Note: the PDK is modified. The flow below ran on IHP SG13G2 with a modified .lib file, in which the cells' delays, pin capacitances and power were randomly rescaled. The results are therefore not those of the original IHP SG13G2. The other PDK files (.lef, .gds, wire RC) are unchanged.

===== config.mk =====
export PLATFORM = ihp-sg13g2
export DESIGN_NAME = rename_ctrl
export DESIGN_NICKNAME = d
export VERILOG_FILES = /design/src/rtl/rename_ctrl_pkg.sv /design/src/rtl/rename_ctrl_rob_ptr.sv /design/src/rtl/rename_ctrl.sv
export SDC_FILE = /design/constraint.sdc
export NUM_CORES = 1
export LEC_CHECK = 0
export BUFFER_PORTS_ARGS = -buffer_cell sg13g2_buf_2
export CORE_UTILIZATION = 45
export CTS_BUF_LIST = sg13g2_buf_16
export DETAILED_ROUTE_END_ITERATION = 8
export GPL_TIMING_DRIVEN = 0
export LIB_FILES = /design/modified/sg13g2_stdcell_typ_1p20V_25C.lib
export PLACE_DENSITY_LB_ADDON = 0.12
export SLEW_MARGIN = 30
export SYNTH_ARGS = -nofsm -noshare
export SYNTH_HDL_FRONTEND = slang
export SYNTH_SLANG_ARGS = --single-unit

===== constraint.sdc =====
create_clock -name clk -period 1.5 [get_ports clk]
set_clock_uncertainty 0.15 [all_clocks]
set_input_delay 0.15 -clock clk [delete_from_list [all_inputs] [get_ports clk]]
set_output_delay 0.15 -clock clk [all_outputs]
set_load 0.02 [all_outputs]

===== src/rtl/rename_ctrl_pkg.sv =====
// Shared types and defaults for the rename controller and its ROB pointers.
package rename_ctrl_pkg;
  localparam int REG_W          = 5;   // architectural register id width
  localparam int ROB_DEPTH      = 16;  // power of two
  localparam int FLUSH_WAIT_DEF = 2;

  typedef enum logic [1:0] {
    RENAME_RUN   = 2'd0,
    RENAME_FLUSH = 2'd1,
    RENAME_DRAIN = 2'd2
  } rename_state_e;
endpackage


===== src/rtl/rename_ctrl_rob_ptr.sv =====
// Wrapping ROB pointer; clear has priority over increment.
module rob_ptr #(
  parameter int ADDR = 4
) (
  input  logic            clk,
  input  logic            rst,
  input  logic            inc,
  input  logic            clr,
  output logic [ADDR-1:0] ptr
);
  logic [ADDR-1:0] ptr_q, ptr_d;

  always_comb begin
    ptr_d = ptr_q;
    if (clr)      ptr_d = '0;
    else if (inc) ptr_d = ptr_q + ADDR'(1);
  end

  always_ff @(posedge clk or posedge rst) begin
    if (rst) ptr_q <= '0;
    else     ptr_q <= ptr_d;
  end

  assign ptr = ptr_q;
endmodule


===== src/rtl/rename_ctrl.sv =====
// ROB tag allocator and rename-map sequencer: hands out tail tags on dispatch,
// retires at head, and drives the map write/invalidate/flush strobes.
module rename_ctrl
  import rename_ctrl_pkg::*;
#(
  parameter int DATA       = REG_W,
  parameter int DEPTH      = ROB_DEPTH,
  parameter int FLUSH_WAIT = FLUSH_WAIT_DEF,
  localparam int ADDR      = $clog2(DEPTH)
) (
  input  logic            clk,
  input  logic            reset,
  input  logic            dis_valid,
  output logic            dis_ready,
  input  logic            dis_wv,
  input  logic [DATA-1:0] dis_rd,
  output logic [ADDR-1:0] dis_tag,
  input  logic            com_valid,
  output logic [ADDR-1:0] com_tag,
  input  logic            flush_req,
  output logic            map_we_,
  output logic            map_wv,
  output logic [DATA-1:0] map_wd,
  output logic [ADDR-1:0] map_waddr,
  output logic            map_inve_,
  output logic [ADDR-1:0] map_invaddr,
  output logic            map_flush_,
  output logic            empty,
  output logic            full,
  output logic [ADDR:0]   count
);
  localparam logic [ADDR:0] FULL_CNT = (ADDR+1)'(DEPTH);
  localparam logic [ADDR:0] ONE      = (ADDR+1)'(1);
  localparam logic [3:0]    WAIT_CNT = 4'(FLUSH_WAIT);

  rename_state_e   state_q, state_d;
  logic [3:0]      drain_q, drain_d;
  logic [ADDR:0]   count_q, count_d;
  logic [ADDR-1:0] head, tail;
  logic            dis_acc, com_acc, flush_go;

  rob_ptr #(.ADDR(ADDR)) u_tail (
    .clk(clk), .rst(reset), .inc(dis_acc), .clr(flush_go), .ptr(tail)
  );
  rob_ptr #(.ADDR(ADDR)) u_head (
    .clk(clk), .rst(reset), .inc(com_acc), .clr(flush_go), .ptr(head)
  );

  assign empty     = (count_q == '0);
  assign full      = (count_q == FULL_CNT);
  assign count     = count_q;
  // Gated by reset so nothing is offered while the block is held in reset.
  assign dis_ready = !reset && (state_q == RENAME_RUN) && !full && !flush_req;
  assign dis_acc   = dis_valid && dis_ready;
  assign com_acc   = com_valid && !empty && (state_q == RENAME_RUN) && !flush_req;
  assign flush_go  = flush_req && (state_q != RENAME_FLUSH);

  assign dis_tag     = tail;
  assign com_tag     = head;
  assign map_we_     = !dis_acc;
  assign map_wv      = dis_wv;
  assign map_wd      = dis_rd;
  assign map_waddr   = tail;
  assign map_inve_   = !com_acc;
  assign map_invaddr = head;
  assign map_flush_  = (state_q != RENAME_FLUSH);

  always_comb begin
    state_d = state_q;
    drain_d = drain_q;
    count_d = count_q;
    if (flush_go) begin
      state_d = RENAME_FLUSH;
      count_d = '0;
    end else begin
      unique case (state_q)
        RENAME_RUN: begin
          if (dis_acc && !com_acc)      count_d = count_q + ONE;
          else if (com_acc && !dis_acc) count_d = count_q - ONE;
        end
        RENAME_FLUSH: begin
          state_d = RENAME_DRAIN;
          drain_d = WAIT_CNT;
        end
        RENAME_DRAIN: begin
          // The cycle that takes the counter to zero is the last blocked one.
          drain_d = drain_q - 4'd1;
          if (drain_q <= 4'd1) begin
            state_d = RENAME_RUN;
            drain_d = '0;
          end
        end
        default: state_d = RENAME_RUN;
      endcase
    end
  end

  always_ff @(posedge clk or posedge reset) begin
    if (reset) begin
      state_q <= RENAME_RUN;
      drain_q <= '0;
      count_q <= '0;
    end else begin
      state_q <= state_d;
      drain_q <= drain_d;
      count_q <= count_d;
    end
  end
endmodule


===== ihp-sg13g2_excerpts/config.mk =====
# Some lines of ihp-sg13g2/config.mk
# A value set with ?= is a default, which the design's own settings replace.
export DONT_USE_CELLS += \
sg13g2_lgcp_1 \
sg13g2_sighold \
sg13g2_slgcp_1 \
sg13g2_dfrbp_2
export CORE_MARGIN ?= 17.5
export PLACE_DENSITY ?= 0.65
export MIN_ROUTING_LAYER    ?= Metal2
export MAX_ROUTING_LAYER    ?= Metal5

===== ihp-sg13g2_excerpts/tech.lef =====
# Some lines of ihp-sg13g2/lef/sg13g2_tech.lef
LAYER Metal2
  TYPE ROUTING ;
  DIRECTION VERTICAL ;
  PITCH 0.48 ;
  WIDTH 0.20 ;
END Metal2
LAYER Metal3
  TYPE ROUTING ;
  DIRECTION HORIZONTAL ;
  PITCH 0.42 ;
  WIDTH 0.20 ;
END Metal3
LAYER Metal4
  TYPE ROUTING ;
  DIRECTION VERTICAL ;
  PITCH 0.48 ;
  WIDTH 0.20 ;
END Metal4
LAYER Metal5
  TYPE ROUTING ;
  DIRECTION HORIZONTAL ;
  PITCH 0.42 ;
  WIDTH 0.20 ;
END Metal5
# Some lines of ihp-sg13g2/lef/sg13g2_stdcell.lef
SITE CoreSite
  CLASS CORE ;
  SIZE 0.48 BY 3.78 ;
END CoreSite

===== ihp-sg13g2_excerpts/setRC.tcl =====
# Some lines of ihp-sg13g2/setRC.tcl
# kohm/um and pF/um, for estimates until the routed wires are extracted.
set_layer_rc -layer Metal2 -resistance 2.53519E-03 -capacitance 1.69121E-04
set_layer_rc -layer Metal3 -resistance 1.54329E-03 -capacitance 1.82832E-04
set_layer_rc -layer Metal4 -resistance 6.31424E-04 -capacitance 1.66454E-04
set_layer_rc -layer Metal5 -resistance 6.84051E-04 -capacitance 8.57431E-05
set_wire_rc -signal -resistance 2.07259E-03 -capacitance 1.73072E-04
set_wire_rc -clock -resistance 2.48603E-03 -capacitance 1.44812E-04

===== ihp-sg13g2_excerpts/modified/cells.lib =====
/* modified .lib (not the original values) */
/* Excerpt of the modified library that the flow read. It holds, for a selection of cell families,
   the type with the most total area after synthesis of run 1. Some cells of the worst setup path
   after layout of run 1 are included. Some of that path's arcs have their delay table, with only
   the index points near the path's slews and loads. Further tables are examples, with their first
   few index points only. Other cells, attributes and tables are omitted. */
/* /design/modified/sg13g2_stdcell_typ_1p20V_25C.lib (modified) */
library (sg13g2_stdcell_typ_1p20V_25C) {
  delay_model : table_lookup;
  capacitive_load_unit (1,pf);
  leakage_power_unit : "1pW";
  time_unit : "1ns";
  voltage_unit : "1V";
  nom_voltage : 1.2;
  power_lut_template (POWER_7x7ds1) {
    variable_1 : input_transition_time;
    variable_2 : total_output_net_capacitance;
  }
  lu_table_template (TIMING_DELAY_7x7ds1) {
    variable_1 : input_net_transition;
    variable_2 : total_output_net_capacitance;
  }
  power_lut_template (passive_POWER_7x1ds1) {
    variable_1 : input_transition_time;
  }
  cell (sg13g2_a21oi_1) {
    area : 9.072;
    cell_leakage_power : 163.702;
    pin (Y) {
      direction : "output";
      function : "!((A1*A2)+B1)";
      timing () {
        related_pin : "A1";
        timing_sense : negative_unate;
        timing_type : combinational;
        cell_rise (TIMING_DELAY_7x7ds1) {
          index_1 ("0.0186, 0.0966");
          index_2 ("0.001, 0.0234, 0.039");
          values ( \
            "0.0525394, 0.200147, 0.300984", \
            "0.0813655, 0.236501, 0.337813" \
          );
        }
      }
    }
    pin (A1) {
      direction : "input";
      capacitance : 0.00397837;
    }
    pin (A2) {
      direction : "input";
      capacitance : 0.00402533;
    }
    pin (B1) {
      direction : "input";
      capacitance : 0.00379934;
    }
  }
  cell (sg13g2_and2_1) {
    area : 9.072;
    cell_leakage_power : 213.296;
    pin (X) {
      direction : "output";
      function : "(A*B)";
      timing () {
        related_pin : "A";
        timing_sense : positive_unate;
        timing_type : combinational;
        cell_rise (TIMING_DELAY_7x7ds1) {
          index_1 ("0.0186, 0.0966, 0.174");
          index_2 ("0.001, 0.0234, 0.039");
          values ( \
            "0.079557, 0.162098, 0.214542", \
            "0.118185, 0.201894, 0.254246", \
            "0.143533, 0.228234, 0.280858" \
          );
        }
      }
    }
    pin (A) {
      direction : "input";
      capacitance : 0.00254256;
    }
    pin (B) {
      direction : "input";
      capacitance : 0.00253612;
    }
  }
  cell (sg13g2_buf_1) {
    area : 7.2576;
    cell_leakage_power : 135.69;
    pin (X) {
      direction : "output";
      function : "A";
      timing () {
        related_pin : "A";
        timing_sense : positive_unate;
        timing_type : combinational;
        cell_fall (TIMING_DELAY_7x7ds1) {
          index_1 ("0.0186, 0.0966");
          index_2 ("0.0234, 0.039");
          values ( \
            "0.102496, 0.135635", \
            "0.135029, 0.168231" \
          );
        }
      }
      internal_power () {
        related_pin : "A";
        rise_power (POWER_7x7ds1) {
          index_1 ("0.0186, 0.0966");
          index_2 ("0.001, 0.0234");
          values ( \
            "0.00497155, 0.00532825", \
            "0.00473545, 0.00502783" \
          );
        }
      }
    }
    pin (A) {
      direction : "input";
      capacitance : 0.00255763;
    }
  }
  cell (sg13g2_buf_2) {
    area : 9.072;
    pin (X) {
      direction : "output";
      function : "A";
      timing () {
        related_pin : "A";
        timing_sense : positive_unate;
        timing_type : combinational;
        cell_fall (TIMING_DELAY_7x7ds1) {
          index_1 ("0.0966, 0.174, 0.3294");
          index_2 ("0.001, 0.0468");
          values ( \
            "0.0924623, 0.152142", \
            "0.115123, 0.176612", \
            "0.147092, 0.213101" \
          );
        }
      }
    }
    pin (A) {
      direction : "input";
      capacitance : 0.00295976;
    }
  }
  cell (sg13g2_dfrbpq_1) {
    area : 48.9888;
    cell_leakage_power : 633.04;
    pin (Q) {
      direction : "output";
      function : "IQ";
      timing () {
        related_pin : "CLK";
        timing_sense : non_unate;
        timing_type : rising_edge;
        cell_fall (TIMING_DELAY_7x7ds1) {
          index_1 ("0.0186, 0.0966");
          index_2 ("0.001, 0.0234");
          values ( \
            "0.141942, 0.192389", \
            "0.176542, 0.227105" \
          );
        }
      }
    }
    pin (CLK) {
      direction : "input";
      capacitance : 0.00299125;
      internal_power () {
        rise_power (passive_POWER_7x1ds1) {
          index_1 ("0.0186, 0.0966, 0.174");
          values ( \
            "0.0108259, 0.0104473, 0.0104732" \
          );
        }
      }
    }
    pin (D) {
      direction : "input";
      capacitance : 0.00153319;
    }
    pin (RESET_B) {
      direction : "input";
      capacitance : 0.00549359;
    }
    ff (IQ,IQN) {
      clear : "RESET_B'";
      clocked_on : "CLK";
      next_state : "D";
    }
  }
  cell (sg13g2_inv_1) {
    area : 5.4432;
    cell_leakage_power : 91.3546;
    pin (Y) {
      direction : "output";
      function : "!(A)";
      timing () {
        related_pin : "A";
        timing_sense : negative_unate;
        timing_type : combinational;
        cell_rise (TIMING_DELAY_7x7ds1) {
          index_1 ("0.0186, 0.0966");
          index_2 ("0.001, 0.0234");
          values ( \
            "0.0137783, 0.0568809", \
            "0.0266884, 0.0853439" \
          );
        }
      }
    }
    pin (A) {
      direction : "input";
      capacitance : 0.00361299;
    }
  }
  cell (sg13g2_mux2_1) {
    area : 18.144;
    cell_leakage_power : 305.46;
    pin (X) {
      direction : "output";
      function : "(!S*A0)+(S*A1)";
      timing () {
        related_pin : "A0";
        timing_sense : positive_unate;
        timing_type : combinational;
        cell_rise (TIMING_DELAY_7x7ds1) {
          index_1 ("0.0186, 0.0966, 0.174");
          index_2 ("0.001, 0.0234");
          values ( \
            "0.0536561, 0.101618", \
            "0.0777754, 0.125964", \
            "0.0941884, 0.142983" \
          );
        }
      }
    }
    pin (A0) {
      direction : "input";
      capacitance : 0.00294738;
    }
    pin (A1) {
      direction : "input";
      capacitance : 0.00305769;
    }
    pin (S) {
      direction : "input";
      capacitance : 0.00535333;
    }
  }
  cell (sg13g2_nand2_1) {
    area : 7.2576;
    pin (Y) {
      direction : "output";
      function : "!(A*B)";
      timing () {
        related_pin : "B";
        timing_sense : negative_unate;
        timing_type : combinational;
        cell_fall (TIMING_DELAY_7x7ds1) {
          index_1 ("0.0966, 0.174, 0.3294");
          index_2 ("0.001, 0.0234");
          values ( \
            "0.0602913, 0.166711", \
            "0.0747109, 0.198323", \
            "0.0932564, 0.250062" \
          );
        }
      }
    }
    pin (A) {
      direction : "input";
      capacitance : 0.0026262;
    }
    pin (B) {
      direction : "input";
      capacitance : 0.00271009;
    }
  }
  cell (sg13g2_nand3_1) {
    area : 9.072;
    cell_leakage_power : 130.777;
    pin (Y) {
      direction : "output";
      function : "!(A*B*C)";
    }
    pin (A) {
      direction : "input";
      capacitance : 0.00262059;
    }
    pin (B) {
      direction : "input";
      capacitance : 0.00273864;
    }
    pin (C) {
      direction : "input";
      capacitance : 0.00271104;
    }
  }
  cell (sg13g2_nor2_1) {
    area : 7.2576;
    cell_leakage_power : 213.943;
    pin (Y) {
      direction : "output";
      function : "!(A+B)";
      internal_power () {
        related_pin : "B";
        rise_power (POWER_7x7ds1) {
          index_1 ("0.0186, 0.0966");
          index_2 ("0.001, 0.0234, 0.039");
          values ( \
            "0.00229732, 0.00272701, 0.00272959", \
            "0.00221153, 0.00246651, 0.00250304" \
          );
        }
      }
    }
    pin (A) {
      direction : "input";
      capacitance : 0.00279743;
    }
    pin (B) {
      direction : "input";
      capacitance : 0.00268554;
    }
  }
  cell (sg13g2_nor2_2) {
    area : 10.8864;
    pin (Y) {
      direction : "output";
      function : "!(A+B)";
      timing () {
        related_pin : "B";
        timing_sense : negative_unate;
        timing_type : combinational;
        cell_rise (TIMING_DELAY_7x7ds1) {
          index_1 ("0.0966, 0.174, 0.3294");
          index_2 ("0.001, 0.0234");
          values ( \
            "0.0438472, 0.113256", \
            "0.0528241, 0.137371", \
            "0.0652735, 0.174247" \
          );
        }
      }
    }
    pin (A) {
      direction : "input";
      capacitance : 0.00533905;
    }
    pin (B) {
      direction : "input";
      capacitance : 0.00515597;
    }
  }
  cell (sg13g2_o21ai_1) {
    area : 9.072;
    cell_leakage_power : 167.165;
    pin (Y) {
      direction : "output";
      function : "!((A1+A2)*B1)";
      timing () {
        related_pin : "A1";
        timing_sense : negative_unate;
        timing_type : combinational;
        cell_rise (TIMING_DELAY_7x7ds1) {
          index_1 ("0.0186, 0.0966, 0.174");
          index_2 ("0.001, 0.0234, 0.039");
          values ( \
            "0.062831, 0.210209, 0.311125", \
            "0.0896274, 0.24067, 0.341852", \
            "0.107051, 0.266739, 0.368291" \
          );
        }
      }
    }
    pin (A1) {
      direction : "input";
      capacitance : 0.00354013;
    }
    pin (A2) {
      direction : "input";
      capacitance : 0.00350763;
    }
    pin (B1) {
      direction : "input";
      capacitance : 0.00337011;
    }
  }
  cell (sg13g2_or4_1) {
    area : 14.5152;
    cell_leakage_power : 218.432;
    pin (X) {
      direction : "output";
      function : "(A+B+C+D)";
      timing () {
        related_pin : "D";
        timing_sense : positive_unate;
        timing_type : combinational;
        cell_fall (TIMING_DELAY_7x7ds1) {
          index_1 ("0.0966, 0.174");
          index_2 ("0.001, 0.0234");
          values ( \
            "0.194894, 0.296773", \
            "0.222941, 0.325287" \
          );
        }
      }
    }
    pin (A) {
      direction : "input";
      capacitance : 0.00282076;
    }
    pin (B) {
      direction : "input";
      capacitance : 0.00272189;
    }
    pin (C) {
      direction : "input";
      capacitance : 0.00268619;
    }
    pin (D) {
      direction : "input";
      capacitance : 0.0025967;
    }
  }
  cell (sg13g2_xor2_1) {
    area : 14.5152;
    cell_leakage_power : 327.126;
    pin (X) {
      direction : "output";
      function : "(A^B)";
      timing () {
        related_pin : "A";
        timing_sense : non_unate;
        timing_type : combinational;
        cell_rise (TIMING_DELAY_7x7ds1) {
          index_1 ("0.0186, 0.0966, 0.174");
          index_2 ("0.001, 0.0234");
          values ( \
            "0.0751695, 0.244054", \
            "0.111795, 0.286422", \
            "0.134208, 0.322086" \
          );
        }
      }
    }
    pin (A) {
      direction : "input";
      capacitance : 0.00706668;
    }
    pin (B) {
      direction : "input";
      capacitance : 0.0063168;
    }
  }
}

The following results are with the modified .lib, not the original.
* Use of the excerpt's cells after synthesis of run 1
** Instances and area
- dfrbpq_1 :: count 19, total area 930.8 µm²
- nor2_1 :: count 20, total area 145.2 µm²
- buf_1 :: count 15, total area 108.9 µm²
- nand3_1 :: count 10, total area 90.7 µm²
- xor2_1 :: count 6, total area 87.1 µm²
- nand2_1 :: count 11, total area 79.8 µm²
- a21oi_1 :: count 6, total area 54.4 µm²
- o21ai_1 :: count 6, total area 54.4 µm²
- inv_1 :: count 9, total area 49.0 µm²
- or4_1 :: count 2, total area 29.0 µm²
- and2_1 :: count 3, total area 27.2 µm²
- mux2_1 :: count 1, total area 18.1 µm²
- nor2_2 :: count 1, total area 10.9 µm²
- types not in the excerpt (12) :: count 32, total area 368.2 µm²
- total :: count 141, total area 2053.8 µm²

* Cell delays on the worst setup path of the routed design of run 1
Extracted parasitics: loads include the wires, and delays are computed at the effective capacitance, not at the whole load.
** Launch
- Kind :: register to output
- Launch clock arrival :: 0.1268 ns
** Arc by arc
- dfrbpq_1 :: arc CLK -> Q, transitions rise -> fall, wire delay to the input 0.0000 ns, slew at the input 0.0201 ns, output load 0.0092 pF, cell delay 0.1609 ns, arrival at the output 0.2878 ns
- buf_1 :: arc A -> X, transitions fall -> fall, wire delay to the input 0.0000 ns, slew at the input 0.0339 ns, output load 0.0366 pF, cell delay 0.1365 ns, arrival at the output 0.4243 ns
- or4_1 :: arc D -> X, transitions fall -> fall, wire delay to the input 0.0007 ns, slew at the input 0.1127 ns, output load 0.0204 pF, cell delay 0.2889 ns, arrival at the output 0.7139 ns
- nor2_2 :: arc B -> Y, transitions fall -> rise, wire delay to the input 0.0004 ns, slew at the input 0.1191 ns, output load 0.0207 pF, cell delay 0.1111 ns, arrival at the output 0.8254 ns
- nand2_1 :: arc B -> Y, transitions rise -> fall, wire delay to the input 0.0001 ns, slew at the input 0.0974 ns, output load 0.0173 pF, cell delay 0.1380 ns, arrival at the output 0.9635 ns
- buf_2 :: arc A -> X, transitions fall -> fall, wire delay to the input 0.0001 ns, slew at the input 0.1250 ns, output load 0.0239 pF, cell delay 0.1308 ns, arrival at the output 1.0944 ns
** End of the path
- Arrival time :: 1.0947 ns
- Required time :: 1.2000 ns
- Path slack :: 0.1053 ns

The following results are with the modified .lib, not the original.
==> results of run 1 <==
## layout by cell type (no fill, tap or decap), drive strengths merged, types with 2 or more instances in the layout
master / n
buf: 64
nor2: 21
dfrbpq: 19
nand2: 12
inv: 10
nand3: 10
nand4: 7
nand2b: 6
o21ai: 6
a21oi: 6
xor2: 6
nor4: 5
or2: 4
and2: 3
nor3: 3
or4: 2
a22oi: 2
and3: 2
## through the flow
step / hold slack (ps) / utilization [%] / std cells / power [mW]
after floorplan: 121 / - / 141 / 0.953
after global placement: 119 / 55.3 / 178 / 1.04
after detailed placement: 128 / 56.3 / 184 / 1.06
after CTS: 134 / 61.7 / 190 / 1.67
after global routing: 148 / 61.8 / 190 / 1.72
final: 128 / 61.8 / 190 / 1.66
## layout make-up
type                            instances  share of cell area, %
Multi-Input combinational cell         97                   35.7
Sequential cell                        19                   34.9
Timing Repair Buffer                   43                   14.3
Clock buffer                            5                   8.49
Buffer                                 16                   4.62
Inverter                                9                   1.83
Clock inverter                          1                  0.204
## worst reg2reg max path: stages, from the launching register on
cell,delay (ps)
dfrbpq_1,160
buf_4,70
buf_1,130
nor4_1,230
nand2_1,140
or4_1,240
a21oi_1,90
nand2b_1,80
## final timing paths
check,from,to,slack (ps),depth (start not counted)
max,state_q[0],map_we_,110,5
min,u_tail.ptr[3],u_tail.ptr[3],130,1
max reg2reg,state_q[1],count[2],110,7
min reg2reg,u_tail.ptr[3],u_tail.ptr[3],130,1
max in group asynchronous,reset,u_head.ptr[3],710,4
min in group asynchronous,reset,count[2],310,3
## synthesized netlist by cell type
cell type,instances,area (um2)
o21ai_1,6,54.4
nand4_1,7,76.2
buf_1,15,109
dfrbpq_1,19,931
or2_1,3,27.2
and2_1,3,27.2
nand3_1,10,90.7
nor4_1,2,21.8
or4_1,2,29.0
nor2_1,20,145
and3_1,2,25.4
nand2_2,1,10.9
nand2b_1,6,54.4
a22oi_1,2,21.7
nand3b_1,1,12.7
mux2_1,1,18.1
or2_2,1,10.9
nor4_2,3,65.3
buf_4,1,14.5
a21oi_1,6,54.4
nand2_1,11,79.8
nor3_1,3,27.2
nor2_2,1,10.9
inv_1,9,49.0
xor2_1,6,87.1
## per-layer routing
metal	share of wire, %	vias to the layer above	wire length (um)	track usage (%)
Metal1	-	580	-	-
Metal2	53	470	2310	15.2
Metal3	45	28	1960	9.59
Metal4	2.8	0	121	0
Metal5	0	-	0	0
## cells by family after synthesis
kind of cell / share of synthesized area, %
buffers and inverters: 8.39
xor gates and xnor gates: 4.24
DFF: 45.3
muxes: 0.883
and+or+nand+nor: 34.8
AOI/OAI and AO/OA: 6.36
## where the power goes
group	total, mW	internal, mW	switching [mW]
sequential	0.778	0.739	0.0391
clock	0.600	0.424	0.176
combinational	0.279	0.0973	0.182
## state kept, by name (all words and copies together), names as in the netlist
register and count:
count 5, drain_q 4, u_head.ptr 4, u_tail.ptr 4, state_q 2
==> metrics.csv, run 1 <==
stage,metric,value,unit
outcome,status,finished clean,
clock_network,cts_tree,done,
clock_network,clk_pin_slew_worst_paths,20,ps
setup_path,path_class,reg2out,
setup_path,worstPathCellList,buf_1 -> or4_1 -> nor2_2 -> nand2_1 -> buf_2,
sta,worst_slack,105,ps
sta,setup_tns,0,ps
setup_path,path_delay_family,simple AND/OR/NAND/NOR gates,
detailed_routing,drcViolationCount,0,
setup_path,cp_max_fo,8,
yosys,synth_nets,152,
setup_path,crit_arrival,1090,ps
clock_network,ctsHoldBuffers,0,
clock_network,cts_setup_buffers,0,
finish,n_fill_cell,248,
detailed_routing,dr.pass1.iters,4,
finish,fin_nets,202,
placement,placed_cell_area,0.00243,mm2
pwr,powerDensity,621,mW/mm2
sta,slew_headroom,89.8,%
global_routing,grt_max_degree,9,
die,start_util,47.6,%
detailed_routing,finalWirelength,4400,um
sta,finalHoldViolCount,0,
yosys,synth.cell_area,0.00205,mm2
clock_network,numCtsBuffers,5,
sta,finalSetupViolCount,0,
finish,regArea,931,um2
placement,port_buffers,37,
pwr,vdd_ir_drop_max,20.5,mV
yosys,ys_ff_latch,19,
die,n_tap_cell,0,
detailed_routing,vias,1078,
hold_path,min_path_type,reg2reg,
setup_path,cpPeakStageDelay,290,ps
clock_network,ctsHtreeMaxLevel,2,
detailed_routing,drt_iter0_drc,90,
global_routing,antenna_found_initial,0,
finish,multi_input_area,954,um2
sta,drv_slew,0,
global_routing,groute.usage.overall,6.01,%
setup_path,cp_slowest_cell,or4_1,
sta,post-route-period-util,93.0,%
global_routing,grt_first_pass_wirelength,7010,um
placement,post-place-ws,34.7,ps
flow_run,maxCapViolCount,0,
die,core_area,0.00432,mm2
setup_path,start_kind,flop,
setup_path,cp.required,1200,ps
yosys,netlist-cell-type-count,25,
sta,max_freq,0.717,GHz
pwr,p_leak,191,nW
yosys,synth_cells,141,
sta,tightest_slew,257,ps
setup_path,path_buf_inv,2,
placement,dp_hpwl,3420,um
sta,drv_fanout,0,
finish,final_layout_size_suffix_gt1_share,26.8,%
yosys,yosysWarnings,1,
clock_network,max-clock-path-buffers,2,
detailed_routing,detail_route.wl_per_cell,23.1,um
clock_network,cts-root-buf,buf_16,
placement,gp_congestion,0.507,
clock_network,cts.sinks,19,
detailed_routing,vias_per_cell,5.67,
detailed_routing,antenna_left,0,
setup_path,critPathCaptureType,primary output,
die,die-width,103,um
yosys,ys_seq_area_share,45.3,%
yosys,synth_area_per_cell,14.6,um2
die,placementRows,17,
sta,rsz0062_at_grt,false,
global_routing,first_global_vias,1091,
finish,area_delta_synth_final,30.0,%
global_routing,gr-total-overflow,0,
finish,design_area,0.00267,mm2
finish,n_antenna_cell,0,
sta,period_needed,1390,ps
die,pin_count,44,
die,die_y,103,um
clock_network,clk_latency,130,ps
clock_network,cts_resized,0,
die,dieArea,0.0105,mm2
(Power assumes the default switching activity.)
==> inputs of run 2 (changes only) <==
--- a/config.mk
+++ b/config.mk
@@ -11,6 +11,7 @@
 export DETAILED_ROUTE_END_ITERATION = 8
 export GPL_TIMING_DRIVEN = 0
 export LIB_FILES = /design/modified/sg13g2_stdcell_typ_1p20V_25C.lib
+export MAX_ROUTING_LAYER = Metal4
 export PLACE_DENSITY_LB_ADDON = 0.12
 export SLEW_MARGIN = 30
 export SYNTH_ARGS = -nofsm -noshare
The following results are with the modified .lib, not the original.
==> metrics.csv, run 2 (same netlist as run 1, synthesis figures left out) <==
stage,metric,value,unit
sta,rsz0062_at_grt,false,
global_routing,grt_max_degree,9,
placement,post-place-ws,34.7,ps
detailed_routing,top_layer,Metal4,
global_routing,antenna_found_initial,0,
setup_path,path_delay_family,simple AND/OR/NAND/NOR gates,
sta,slew_headroom,89.5,%
setup_path,cp_max_fo,8,
finish,fin_nets,202,
sta,post-route-period-util,93.0,%
clock_network,cts-root-buf,buf_16,
finish,largest_reg_flops,5,
setup_path,regToRegSetupSlack,110,ps
sta,holdWs,128,ps
detailed_routing,routedLengthmetal2,2350,um
die,start_util,47.6,%
global_routing,groute.usage.overall,8.38,%
clock_network,cts_setup_buffers,0,
pwr,p_leak,191,nW
sta,max_freq,0.717,GHz
setup_path,cp_slowest_cell,or4_1,
hold_path,min_path_type,reg2reg,
die,die-width,103,um
clock_network,clk_latency,130,ps
detailed_routing,dr.pass1.iters,4,
setup_path,crit_arrival,1090,ps
die,n_tap_cell,0,
flow_run,maxCapViolCount,0,
placement,dp_hpwl,3420,um
detailed_routing,antenna_left,0,
die,core_area,0.00432,mm2
detailed_routing,metal3_length,1970,um
sta,period_needed,1390,ps
setup_path,start_kind,flop,
placement,gp_congestion,0.629,
setup_path,worstPathCellList,buf_1 -> or4_1 -> nor2_2 -> nand2_1 -> buf_2,
clock_network,cts_tree,done,
finish,final_layout_size_suffix_gt1_share,26.8,%
detailed_routing,metal4_wirelength,75,um
global_routing,grt_first_pass_wirelength,7000,um
detailed_routing,detail_route.wl_per_cell,23.2,um
sta,tightest_slew,263,ps
die,dieArea,0.0105,mm2
finish,final_cell_mix,"buf_2 (38), buf_1 (20), nor2_1 (20), dfrbpq_1 (19)",
finish,design_area,0.00267,mm2
sta,finalHoldViolCount,0,
detailed_routing,vias,1090,
finish,area_delta_synth_final,30.0,%
setup_path,cp.required,1200,ps
sta,setup_tns,0,ps
detailed_routing,finalWirelength,4400,um
die,placementRows,17,
finish,n_antenna_cell,0,
setup_path,path_class,reg2out,
clock_network,max-clock-path-buffers,2,
setup_path,critPathCaptureType,primary output,
pwr,vdd_ir_drop_max,20.5,mV
clock_network,numCtsBuffers,5,
global_routing,gr-total-overflow,0,
clock_network,cts.sinks,19,
pwr,powerDensity,621,mW/mm2
finish,final_util,61.8,%
clock_network,clk_pin_slew_worst_paths,20,ps
sta,drv_fanout,0,
setup_path,cpPeakStageDelay,290,ps
placement,placed_cell_area,0.00243,mm2
outcome,status,finished clean,
clock_network,cts_resized,0,
setup_path,path_buf_inv,2,
global_routing,first_global_vias,1097,
finish,final_common_cell,buf_2,
die,die_y,103,um
detailed_routing,drcViolationCount,0,
placement,port_buffers,37,
clock_network,ctsHoldBuffers,0,
detailed_routing,drt_iter0_drc,130,
sta,finalSetupViolCount,0,
sta,worst_slack,106,ps
clock_network,ctsHtreeMaxLevel,2,
sta,drv_slew,0,
detailed_routing,vias_per_cell,5.74,
die,pin_count,44,
## run 2: cell counts in the layout (fill, tap and decap cells not counted)
Identical to the previous run, type by type.
## run 2: stage by stage
step,power [mW],instances
2_1_floorplan,0.953,141
3_3_place_gp,1.04,178
3_5_place_dp,1.06,184
4_1_cts,1.67,190
5_1_grt,1.72,190
6_report,1.66,190
## run 2: where the power goes
part           internal, mW  switching, mW
clock network         0.424          0.177
registers             0.739         0.0396
logic                0.0973          0.182
total                  1.26          0.399
## run 2: layout make-up
type                    count  area, um2
repair buffers             43        381
multi-input cells          97        954
flip-flops and latches     19        931
clock inverters             1       5.44
inverters                   9       49.0
clock buffers               5        227
fillers                   248       1650
plain buffers              16        123
## run 2: final timing paths
| path | start | end | depth (start not counted) |
|---|---|---|---|
| worst max-delay path | state_q[0] | map_we_ | 5 |
| worst min-delay path | u_tail.ptr[3] | u_tail.ptr[3] | 1 |
| worst max register to register | state_q[1] | count[2] | 7 |
| worst min register to register | u_tail.ptr[3] | u_tail.ptr[3] | 1 |
| max in group asynchronous | reset | u_head.ptr[3] | 4 |
| min in group asynchronous | reset | state_q[1] | 3 |
## run 2: per-layer routing
| metal | GRT usage [%] | vias up |
|---|---|---|
| Metal4 | 0 | 0 |
| Metal5 | - | - |
| Metal1 | - | 581 |
| Metal2 | 15.0 | 486 |
| Metal3 | 9.66 | 23 |
==> inputs of run 3 (changes only) <==
--- a/config.mk
+++ b/config.mk
@@ -6,7 +6,7 @@
 export NUM_CORES = 1
 export LEC_CHECK = 0
 export BUFFER_PORTS_ARGS = -buffer_cell sg13g2_buf_2
-export CORE_UTILIZATION = 45
+export CORE_UTILIZATION = 37
 export CTS_BUF_LIST = sg13g2_buf_16
 export DETAILED_ROUTE_END_ITERATION = 8
 export GPL_TIMING_DRIVEN = 0
The following results are with the modified .lib, not the original.
==> metrics.csv, run 3 (same netlist as run 1, synthesis figures left out) <==
stage,metric,value,unit
clock_network,clk_pin_slew_worst_paths,20,ps
setup_path,cp.required,1200,ps
global_routing,grt_use_metal4,0.202,%
detailed_routing,drt_iter0_drc,43,
setup_path,crit_arrival,1120,ps
sta,drv_slew,0,
finish,final_cell_mix,"buf_2 (38), buf_1 (20), nor2_1 (20), dfrbpq_1 (19)",
die,n_tap_cell,0,
setup_path,path_class,reg2out,
global_routing,grt.busiest_layer,Metal2,
flow_run,maxCapViolCount,0,
clock_network,cts_setup_buffers,0,
sta,finalSetupViolCount,0,
global_routing,grt_max_degree,9,
outcome,status,finished clean,
finish,fin_nets,202,
finish,final_common_cell,buf_2,
sta,holdWs,127,ps
sta,slew_headroom,90.2,%
sta,drv_fanout,0,
sta,post-route-period-util,94.7,%
finish,multi_input_area,954,um2
setup_path,path_delay_family,simple AND/OR/NAND/NOR gates,
global_routing,grt_first_pass_wirelength,7050,um
placement,dp_hpwl,3610,um
detailed_routing,antenna_left,0,
setup_path,reg2reg_to,u_tail.ptr[2],
clock_network,ctsHoldBuffers,0,
detailed_routing,dr.pass1.iters,4,
placement,port_buffers,37,
detailed_routing,finalWirelength,4480,um
setup_path,worstPathCellList,buf_1 -> or4_1 -> nor2_2 -> nand2_1 -> buf_2,
sta,period_needed,1420,ps
finish,largest_reg_flops,5,
clock_network,cts-root-buf,buf_16,
global_routing,groute.usage.overall,7.69,%
global_routing,grtUsagemetal3,7.61,%
pwr,finalPower,1.66,mW
global_routing,first_global_vias,1068,
hold_path,hold_path_end,u_tail.ptr[3],
setup_path,critPathCaptureType,primary output,
finish,regArea,931,um2
global_routing,metal2_usage,15.3,%
clock_network,numCtsBuffers,5,
finish,n_antenna_cell,0,
die,start_util,38.7,%
setup_path,path_buf_inv,2,
sta,finalHoldViolCount,0,
pwr,p_leak,298,nW
clock_network,cts_resized,0,
setup_path,cp_max_fo,8,
pwr,vdd_ir_drop_max,14.4,mV
die,die_y,110,um
clock_network,clk_latency,130,ps
setup_path,r2r_start,state_q[0],
sta,setup_tns,0,ps
setup_path,regToRegSetupSlack,140,ps
hold_path,min_path_type,reg2reg,
setup_path,r2r_cells,6,
clock_network,cts_tree,done,
detailed_routing,vias_per_cell,5.52,
finish,area_delta_synth_final,30.0,%
hold_path,hp-start,u_tail.ptr[3],
detailed_routing,vias,1049,
global_routing,gr-total-overflow,0,
sta,rsz0062_at_grt,false,
setup_path,cpPeakStageDelay,330,ps
clock_network,max-clock-path-buffers,2,
die,core_area,0.00531,mm2
detailed_routing,detail_route.wl_per_cell,23.6,um
detailed_routing,drcViolationCount,0,
clock_network,cts.sinks,19,
pwr,powerDensity,621,mW/mm2
hold_path,min_path_cells,1,
setup_path,start_kind,flop,
die,placementRows,19,
placement,gp_congestion,0.677,
global_routing,antenna_found_initial,0,
finish,final_layout_size_suffix_gt1_share,26.8,%
sta,max_freq,0.704,GHz
setup_path,cp_slowest_cell,or4_1,
die,die-width,110,um
die,pin_count,44,
sta,tightest_slew,245,ps
finish,n_fill_cell,333,
clock_network,ctsHtreeMaxLevel,2,
die,dieArea,0.0120,mm2
[run 3: final cells by class]
| class | count | share of cell area (%) |
|---|---|---|
| Inverter | 9 | 1.83 |
| Sequential cell | 19 | 34.9 |
| Multi-Input combinational cell | 97 | 35.7 |
| Clock inverter | 1 | 0.204 |
| Buffer | 16 | 4.62 |
| Timing Repair Buffer | 43 | 14.3 |
| Clock buffer | 5 | 8.49 |
[run 3: how the worst max path moves through the flow]
| stage | startpoint | to | slack [ps] | depth (start not counted) |
|---|---|---|---|---|
| 2_1_floorplan | state_q[0] | u_tail.ptr[0] | 260 | 5 |
| 3_3_place_gp | state_q[0] | u_tail.ptr[2] | 210 | 5 |
| 3_5_place_dp | state_q[1] | count[1] | 20 | 9 |
| 4_1_cts | state_q[1] | count[1] | 10 | 9 |
| 5_1_grt | state_q[0] | map_we_ | 10 | 5 |
| 6_report | state_q[0] | map_we_ | 80 | 5 |
[run 3: power breakdown]
group          internal (mW)  total (mW)  switching [mW]
sequential             0.739       0.775          0.0357
combinational         0.0973       0.276           0.179
clock                  0.424       0.608           0.184
total                   1.26        1.66           0.398
[run 3: layer usage]
metal	routed length, um	vias to the layer above	part of all wire (%)
Metal5	0	-	0
Metal4	82	0	1.8
Metal3	1790	17	40
Metal2	2600	444	58
Metal1	-	588	-
[run 3: metrics by stage]
stage	util, %	cell area, um2	worst slack (ps)	std cells
floorplan	-	2050	259	141
global placement	45.0	2390	214	178
detailed placement	45.8	2430	20.4	184
CTS	50.2	2670	10.6	190
global route	50.3	2670	12.1	190
finish	50.3	2670	79.2	190
